### config.mk
export PLATFORM = asap7
export DESIGN_NAME = ram_wb_buffer
export DESIGN_NICKNAME = d
export VERILOG_FILES = /design/src/rtl/ram_wb_buffer.sv
export SDC_FILE = /design/constraint.sdc
export NUM_CORES = 1
export LEC_CHECK = 0
export BUFFER_PORTS_ARGS = -buffer_cell BUFx4_ASAP7_75t_R
export CELL_PAD_IN_SITES_DETAIL_PLACEMENT = 0
export CELL_PAD_IN_SITES_GLOBAL_PLACEMENT = 2
export CORE_UTILIZATION = 42
export CORNER = BC
export DETAILED_ROUTE_END_ITERATION = 8
export HOLD_SLACK_MARGIN = 3.0
export PLACE_DENSITY_LB_ADDON = 0.1
export RECOVER_POWER = 25
export SYNTH_ARGS = -nofsm -noshare
export SYNTH_HDL_FRONTEND = slang
export SYNTH_SLANG_ARGS = --single-unit
### constraint.sdc
# times in ps, capacitances in fF
create_clock -name clk -period 1500 [get_ports clk]
set_input_delay 0 -clock clk [delete_from_list [all_inputs] [get_ports clk]]
set_output_delay 0 -clock clk [all_outputs]
set_load 0.5 [all_outputs]
### src/rtl/ram_wb_buffer.sv
`default_nettype none
// ============================================================================
// Module   : ram_wb_buffer
// Brief    : MXU-to-RAM write-back buffer. Queues a programmed burst of rows
//            in a small FIFO and issues one RAM write per row at start +/- n.
// Options  : WB_ZERO_STRB_SKIP_EN - all-zero-strobe rows retire without a write
// Revision : 1.0 - initial release
// ============================================================================
module ram_wb_buffer #(
   parameter int ENT_NUM    = 4,
   parameter int RAM_WIDTH  = 128,
   parameter int RAM_AWIDTH = 8
) (
   input  logic                    clk,
   input  logic                    rst,
   input  logic                    ctrl_wb_vld,
   input  logic [RAM_AWIDTH-1:0]   ctrl_wb_start_addr,
   input  logic [3:0]              ctrl_wb_ent_num,
   input  logic                    ctrl_wb_dir,
   input  logic                    mxu_wb_vld,
   input  logic [RAM_WIDTH/8-1:0]  mxu_wb_strb,
   input  logic [RAM_WIDTH-1:0]    mxu_wb_data,
   output logic                    mxu_wb_rdy,
   output logic                    ram_write_vld,
   output logic [RAM_AWIDTH-1:0]   ram_write_addr,
   output logic [RAM_WIDTH/8-1:0]  ram_write_strb,
   output logic [RAM_WIDTH-1:0]    ram_write_data,
   input  logic                    ram_write_rdy,
   output logic                    wb_busy,
   output logic                    wb_done
);

   localparam int STRB_W = RAM_WIDTH / 8;
   localparam int PTR_W  = $clog2(ENT_NUM);
   localparam logic [RAM_AWIDTH-1:0] ADDR_ONE = RAM_AWIDTH'(1);

   typedef enum logic [1:0] {
      S_IDLE  = 2'd0,
      S_RECV  = 2'd1,
      S_DRAIN = 2'd2,
      S_DONE  = 2'd3
   } state_t;

   state_t                 r_state;
   logic [PTR_W:0]         r_wptr;
   logic [PTR_W:0]         r_rptr;
   logic [RAM_WIDTH-1:0]   r_data [ENT_NUM];
   logic [STRB_W-1:0]      r_strb [ENT_NUM];
   logic [RAM_AWIDTH-1:0]  r_start_addr;
   logic [RAM_AWIDTH-1:0]  r_offset;
   logic [3:0]             r_ent_num;
   logic [3:0]             r_cnt;
   logic                   r_dir;

   logic                   w_full;
   logic                   w_empty;
   logic                   w_active;
   logic                   w_push;
   logic                   w_pop;
   logic                   w_skip;
   logic                   w_wr_vld;
   logic                   w_last_accept;
   logic [PTR_W:0]         w_wptr_nxt;
   logic [PTR_W:0]         w_rptr_nxt;
   logic                   w_empty_nxt;
   logic [STRB_W-1:0]      w_head_strb;

   // Pointers carry one wrap bit so full and empty are distinguishable.
   assign w_full   = (r_wptr[PTR_W] != r_rptr[PTR_W]) &&
                     (r_wptr[PTR_W-1:0] == r_rptr[PTR_W-1:0]);
   assign w_empty  = (r_wptr == r_rptr);
   assign w_active = (r_state == S_RECV) || (r_state == S_DRAIN);

   assign w_head_strb = r_strb[r_rptr[PTR_W-1:0]];

`ifdef WB_ZERO_STRB_SKIP_EN
   assign w_skip   = ~w_empty & w_active & (w_head_strb == '0);
   assign w_wr_vld = ~w_empty & w_active & (w_head_strb != '0);
`else
   assign w_skip   = 1'b0;
   assign w_wr_vld = ~w_empty & w_active;
`endif

   assign mxu_wb_rdy    = (r_state == S_RECV) & ~w_full;
   assign w_push        = mxu_wb_vld & mxu_wb_rdy;
   assign w_pop         = (w_wr_vld & ram_write_rdy) | w_skip;
   assign w_last_accept = w_push & (r_cnt == r_ent_num);

   assign w_wptr_nxt  = r_wptr + (PTR_W+1)'(w_push);
   assign w_rptr_nxt  = r_rptr + (PTR_W+1)'(w_pop);
   assign w_empty_nxt = (w_wptr_nxt == w_rptr_nxt);

   assign ram_write_vld  = w_wr_vld;
   assign ram_write_addr = r_start_addr + r_offset;
   assign ram_write_strb = w_head_strb;
   assign ram_write_data = r_data[r_rptr[PTR_W-1:0]];
   assign wb_busy        = (r_state != S_IDLE);
   assign wb_done        = (r_state == S_DONE);

   always_ff @(posedge clk or posedge rst) begin
      if (rst) begin
         r_state      <= S_IDLE;
         r_wptr       <= '0;
         r_rptr       <= '0;
         r_start_addr <= '0;
         r_offset     <= '0;
         r_ent_num    <= '0;
         r_cnt        <= '0;
         r_dir        <= 1'b0;
         for (int i = 0; i < ENT_NUM; i++) begin
            r_data[i] <= '0;
            r_strb[i] <= '0;
         end
      end else begin
         if (w_push) begin
            r_data[r_wptr[PTR_W-1:0]] <= mxu_wb_data;
            r_strb[r_wptr[PTR_W-1:0]] <= mxu_wb_strb;
            r_cnt                     <= r_cnt + 4'd1;
         end
         r_wptr <= w_wptr_nxt;
         r_rptr <= w_rptr_nxt;
         if (w_pop) begin
            r_offset <= r_dir ? (r_offset - ADDR_ONE) : (r_offset + ADDR_ONE);
         end

         case (r_state)
            S_IDLE: begin
               // Start of burst overrides everything; push/pop are idle here.
               if (ctrl_wb_vld) begin
                  r_start_addr <= ctrl_wb_start_addr;
                  r_ent_num    <= ctrl_wb_ent_num;
                  r_dir        <= ctrl_wb_dir;
                  r_cnt        <= '0;
                  r_offset     <= '0;
                  r_wptr       <= '0;
                  r_rptr       <= '0;
                  r_state      <= S_RECV;
               end
            end
            S_RECV: begin
               if (w_last_accept) begin
                  r_state <= w_empty_nxt ? S_DONE : S_DRAIN;
               end
            end
            S_DRAIN: begin
               if (w_pop && w_empty_nxt) begin
                  r_state <= S_DONE;
               end
            end
            S_DONE: begin
               r_state <= S_IDLE;
            end
            default: begin
               r_state <= S_IDLE;
            end
         endcase
      end
   end

endmodule
`default_nettype wire

==> flow_metrics.tcl, run 1 <==
set metrics [dict create \
    status "finished, violations left" \
    violations "capacitance limit, slew limit" \
    startpoint "r_rptr[0]" \
    place_ws_ps 948 \
    fill_cells 5747 \
    fin_crit_ps 590 \
    fin_ws_ps 910 \
    start_kind "flop" \
    rsz0062_at_grt "no" \
    first_global_vias 33500 \
    firstDrtPassIters 4 \
    p_per_area_nw_per_um2 6170 \
    grt_max_degree 119 \
    crit_required_ps 1556 \
    io_pins 318 \
    cp_slowest_cell "DFFASRHQNx1" \
    crit_type "flop to flop" \
    die_area_um2 1230 \
    drc 0 \
    worstSetupEndpointType "flop" \
    numCtsBuffers 36 \
    tightest_slew_ps 475 \
    start_util 0.425 \
    hold_viol 0 \
    syn_area_per_cell_um2 0.149 \
    cts_max_level 2 \
    setup_viol 0 \
    area_growth_pct 30.7 \
    die-height_um 35.0 \
    antenna_cells 0 \
    clk_path_buf_depth 3 \
    skew_ps 6.20 \
    clock_sinks 609 \
    cp_slowest_stage_delay_ps 93 \
    place_hpwl_um 6380 \
    cts_setup_buffers 0 \
    post_synth_num_cell_types 32 \
    gp_congestion 0.537 \
    core-area_um2 1080 \
    clk_transition_reported_paths_ps 14 \
    syn_inst 3072 \
    slew_violations 135 \
    hold_ws_ps 7.64 \
    ant_nets 0 \
    cap_violations 1 \
    finalCritPeriodShare 0.393 \
    finalPower_mw 3.69 \
    r2r-start "r_rptr[0]" \
    synth.area.top_cells "DFFASRHQNx1 50%, OA21x2 13%, NAND2x1 11%" \
    hold_class "input port to flop" \
    critPathMaxFanout 100 \
    grt_pass1_wl_um 18000 \
    final_util 0.556 \
    critPathBufInv 3 \
    clock_latency_ps 72 \
    hold_start "ctrl_wb_start_addr[3]" \
    cts_root_buffer "BUFx8" \
    fin_nets 5020 \
    syn-cell-area_um2 458 \
    grt_util_all_layers 0.112 \
    ctsResizeCount 0 \
    timing.fmax_mhz 1700 \
    ys_seq_area_frac 0.504 \
    synth_top_cell_by_area "DFFASRHQNx1" \
    avgRoutedWirePerCell_um 2.27 \
    drt_wl_total_um 11700 \
    slew_headroom -0.484 \
    via_per_inst 6.97 \
    cts_tree "done" \
    grt_overflow 0 \
    synth.yosys.warnings 1 \
    cts_hold_buf 830 \
    drive_gt1_frac 0.487 \
    leakage_nw 314 \
    drtIter0Drc 667 \
    portBuffers 317 \
    vias 36100 \
    ys_ff_latch 609 \
    crit_arrival_ps 646 \
    die_w_um 35.0 \
    fin_tns_setup_ps 0 \
    worstPathCellList "XOR2x2, OR3x2, AND4x2, NAND2x2, BUFx3, BUFx6f, NAND2x1, OA21x2, BUFx2" \
    synth_top_cell_area_share 0.504 \
    worst_path_dominant_cell_family "simple AND/OR/NAND/NOR gates" \
    rows 121 \
    r2r_slack_ps 910 \
    max-vdd-ir-drop_mv 2.46 \
]
==> worst register-to-register path, stage delays in order, from the launching register on <==
cell	delay [ps]
DFFASRHQNx1	93
XOR2x2	45
OR3x2	18
AND4x2	73
NAND2x2	85
BUFx3	78
BUFx6f	47
NAND2x1	103
OA21x2	20
BUFx2	14
==> cells in the final DEF (no fill, tap or decap), types with 17 or more instances in the layout <==
cell type,n
OAI21x1,128
OR2x2,131
NOR2x1,21
AO21x1,309
BUFx4,317
XNOR2x2,17
NAND2x1,593
INVx1,188
BUFx16f,32
OA21x2,595
OA211x2,147
BUFx2,1041
DFFASRHQNx1,609
TIEHIx1,609
==> path summary, 6_finish.rpt <==
path	end	depth (start not counted)
min in group asynchronous	r_data[33]	7
max	r_data[381]	9
min	r_start_addr[3]	7
max in group asynchronous	r_data[339]	9
max reg2reg	r_data[381]	9
min reg2reg	r_data[254]	2
==> through the flow <==
stage          cell area (µm²)  instances
4_1_cts                    583       4974
3_5_place_dp               509       4084
3_3_place_gp               509       4084
2_1_floorplan              484       3680
6_report                   598       5177
5_1_grt                    598       5177
==> registers in the layout, indices dropped and copies added (netlist names) <==
name and cells:
r_rptr 3, r_state 2, r_ent_num 4, r_cnt 4, r_wptr 3, r_start_addr 8
r_dir 1, r_strb 64, r_data 512, r_offset 8
==> power by group <==
| part | switching [mW] | internal, mW |
|---|---|---|
| clock network | 0.222 | 0.259 |
| logic | 0.761 | 1.18 |
| registers | 0.215 | 1.06 |
| total | 1.20 | 2.49 |
==> metal layers <==
layer  wire, µm  global-route usage
M7            0                   0
M6            0                   0
M5          300              0.0220
M4         1020              0.0221
M3         5950               0.238
M2         4460               0.269
==> cell usage after synthesis <==
cell type      n
AO31x2         2
NAND2x1      594
NAND2x2        1
BUFx4f        17
BUFx6f        18
DFFASRHQNx1  609
XOR2x2        13
NOR2x1        21
OR5x1          4
OR4x1          6
INVx1        191
TIEHIx1        1
FAx1           6
NAND3x2        1
XNOR2x2       17
AND5x1         1
NOR3x1         2
OR2x2        131
OA21x2       595
BUFx3         35
OR3x2          1
AOI21x1        2
BUFx2        178
AND4x1         2
OAI21x1      128
AND2x2        16
OR3x1         10
AND3x1        11
AND4x2         1
MAJx2          2
AO21x1       309
OA211x2      147
==> cells by family after synthesis <==
group	Yosys count	share of synthesized area
AOI/OAI and AO/OA	1183	0.263
other	1	0.0000956
and+or+nand+nor	802	0.155
xor gates and xnor gates	30	0.0105
buffers and inverters	439	0.0634
DFF	609	0.504
adders and majority gates	8	0.00325
==> cell type report <==
| class | instances | area [µm²] | area share |
|---|---|---|---|
| flip-flops and latches | 609 | 231 | 0.386 |
| inverters | 191 | 8.43 | 0.0141 |
| well taps | 303 | 8.84 | 0.0148 |
| repair buffers | 1382 | 111 | 0.186 |
| clock inverters | 8 | 0.671 | 0.00112 |
| tie cells | 609 | 26.6 | 0.0445 |
| multi-input cells | 2023 | 198 | 0.331 |
| clock buffers | 52 | 13.8 | 0.0230 |
Power figures use the tool's default switching activity.
==> run 2: changes to the inputs <==
--- a/config.mk
+++ b/config.mk
@@ -8,7 +8,7 @@
 export BUFFER_PORTS_ARGS = -buffer_cell BUFx4_ASAP7_75t_R
 export CELL_PAD_IN_SITES_DETAIL_PLACEMENT = 0
 export CELL_PAD_IN_SITES_GLOBAL_PLACEMENT = 2
-export CORE_UTILIZATION = 42
+export CORE_UTILIZATION = 38
 export CORNER = BC
 export DETAILED_ROUTE_END_ITERATION = 8
 export HOLD_SLACK_MARGIN = 3.0
==> constraint.sdc (replaced) <==
# times in ps, capacitances in fF
create_clock -name clk -period 500 [get_ports clk]
set_input_delay 0 -clock clk [delete_from_list [all_inputs] [get_ports clk]]
set_output_delay 0 -clock clk [all_outputs]
set_load 0.5 [all_outputs]
==> flow_metrics.tcl, run 2 (synthesis results as in run 1) <==
set metrics [dict create \
    avgRoutedWirePerCell_um 2.27 \
    p_clk_frac 0.133 \
    critPathMaxFanout 112 \
    cpMostUsedCell "BUFx6f" \
    clk_transition_reported_paths_ps 14 \
    seqPwrFrac 0.343 \
    routedLengthm2_um 4640 \
    drtIter0Drc 781 \
    start_util 0.382 \
    worstSetupEndpointType "output pin" \
    intPower_mw 7.49 \
    combPwrFrac 0.525 \
    start_kind "flop" \
    wl_m3_um 6030 \
    clock_sinks 609 \
    fin_nets 5072 \
    crit_required_ps 500 \
    via_per_inst 6.88 \
    hold_viol 0 \
    portBuffers 317 \
    crit_type "flop to output pin" \
    setup_viol 0 \
    clock_latency_ps 74 \
    slew_violations 153 \
    firstDrtPassIters 5 \
    numCtsBuffers 36 \
    finalPower_mw 11.1 \
    area_growth_pct 32.1 \
    vias 36100 \
    fill_cells 6353 \
    final_common_cell "BUFx2" \
    grt_pass1_wl_um 18200 \
    first_global_vias 33200 \
    cp_slowest_cell "DFFASRHQNx1" \
    cts_hold_buf 840 \
    crit_arrival_ps 445 \
    drive_gt1_frac 0.493 \
    layout_common_cells "1063 x BUFx2, 609 x DFFASRHQNx1, 609 x TIEHIx1, 595 x OA21x2, 593 x NAND2x1" \
    place_hpwl_um 6730 \
    ant_nets 0 \
    cts_setup_buffers 0 \
    fin_crit_ps 445 \
    core-area_um2 1200 \
    m2_usage 0.248 \
    multi_input_area_um2 198 \
    drc 0 \
    globalRoutem4Util 0.0197 \
    grt_max_degree 127 \
    die_w_um 36.7 \
    rows 128 \
    cts_max_level 2 \
    die-height_um 36.7 \
    antenna_cells 0 \
    grt_overflow 0 \
    power_switching_mw 3.61 \
    largest_register_ffs 512 \
    rsz0062_at_grt "no" \
    grt-busiest-layer "M2" \
    clk_path_buf_depth 3 \
    grt_util_all_layers 0.104 \
    tightest_slew_ps 416 \
    cts_tree "done" \
    largestRegisters "r_data x512, r_strb x64" \
    timing.fmax_mhz 2250 \
    cap_violations 2 \
    leakage_nw 322 \
    worstPathCellList "BUFx6f, BUFx6f, NAND2x1, OA211x2, AO21x1, BUFx4" \
    status "finished, violations left" \
    switching_share 0.325 \
    seq_area_um2 231 \
    io_pins 318 \
    grt_use_m3 0.221 \
    drt_wl_total_um 11900 \
    violations "capacitance limit, slew limit" \
    wl_m4_um 941 \
    cp_slowest_stage_delay_ps 49 \
    max-vdd-ir-drop_mv 5.16 \
    regMostFlops "r_data" \
    die_area_um2 1350 \
    fin_ws_ps 54.7 \
    cts_root_buffer "BUFx8" \
    fin_tns_setup_ps 0 \
    hold_class "input port to flop" \
    p_per_area_nw_per_um2 18400 \
    finalCritPeriodShare 0.891 \
    gp_congestion 0.546 \
    slew_headroom -0.299 \
    place_ws_ps 157 \
    skew_ps 6.50 \
]
==> run 2: cell types whose count changed in the layout (fill, tap and decap cells not counted), moves of 2 or more <==
cell	previous run	this run
BUFx2	1041	1063
INVx4	4	2
BUFx6f	12	23
INVx3	5	7
BUFx3	16	36
==> run 2: area by class of cell <==
cell class	count	area share
Inverter	191	0.0140
Tap cell	321	0.0155
Multi-Input combinational cell	2023	0.327
Clock buffer	56	0.0237
Sequential cell	609	0.382
Timing Repair Buffer	1434	0.193
Tie cell	609	0.0441
Clock inverter	7	0.000941
==> run 2: worst paths after layout <==
path                                 start                 end  slack (ps)  depth (start not counted)
max                              r_rptr[1]  ram_write_data[38]          55                          6
min                        mxu_wb_strb[14]          r_strb[14]           9                          7
max reg2reg                      r_wptr[1]         r_data[331]         120                          8
min reg2reg                    r_data[153]         r_data[153]          47                          2
max in group asynchronous              rst         r_data[374]         215                          8
min in group asynchronous              rst          r_data[32]          79                          7
==> run 2: routing by layer <==
metal	vias up	part of all wire
M1	13200	-
M2	20800	0.39
M3	1837	0.51
M4	276	0.079
M5	0	0.026
M6	0	0
M7	-	0
==> run 2: power by group through the flow <==
| stage | clock network (mW) | logic [mW] | registers [mW] |
|---|---|---|---|
| 2_1_floorplan | 0 | 4.16 | 3.80 |
| 3_3_place_gp | 0 | 5.35 | 3.83 |
| 3_5_place_dp | 0 | 5.38 | 3.84 |
| 4_1_cts | 1.50 | 5.75 | 3.80 |
| 5_1_grt | 1.55 | 6.09 | 3.85 |
| 6_report | 1.48 | 5.82 | 3.80 |
==> run 2: critical path, delay by kind of cell, from the launching register on <==
family	cells	cell delay, ps
flops	1	49
compound gates	2	40
buf+inv	3	94
simple gates	1	46
==> run 2: through the flow <==
stage                     instance area, µm²   util  hold WS, ps  std cells
after CTS                                589  0.492        -59.3       5037
final                                    604  0.504         9.35       5250
after global placement                   513  0.428         21.5       4134
after global routing                     604  0.504         4.27       5250
after detailed placement                 513  0.428         21.9       4134
after floorplan                          484      -         4.88       3680
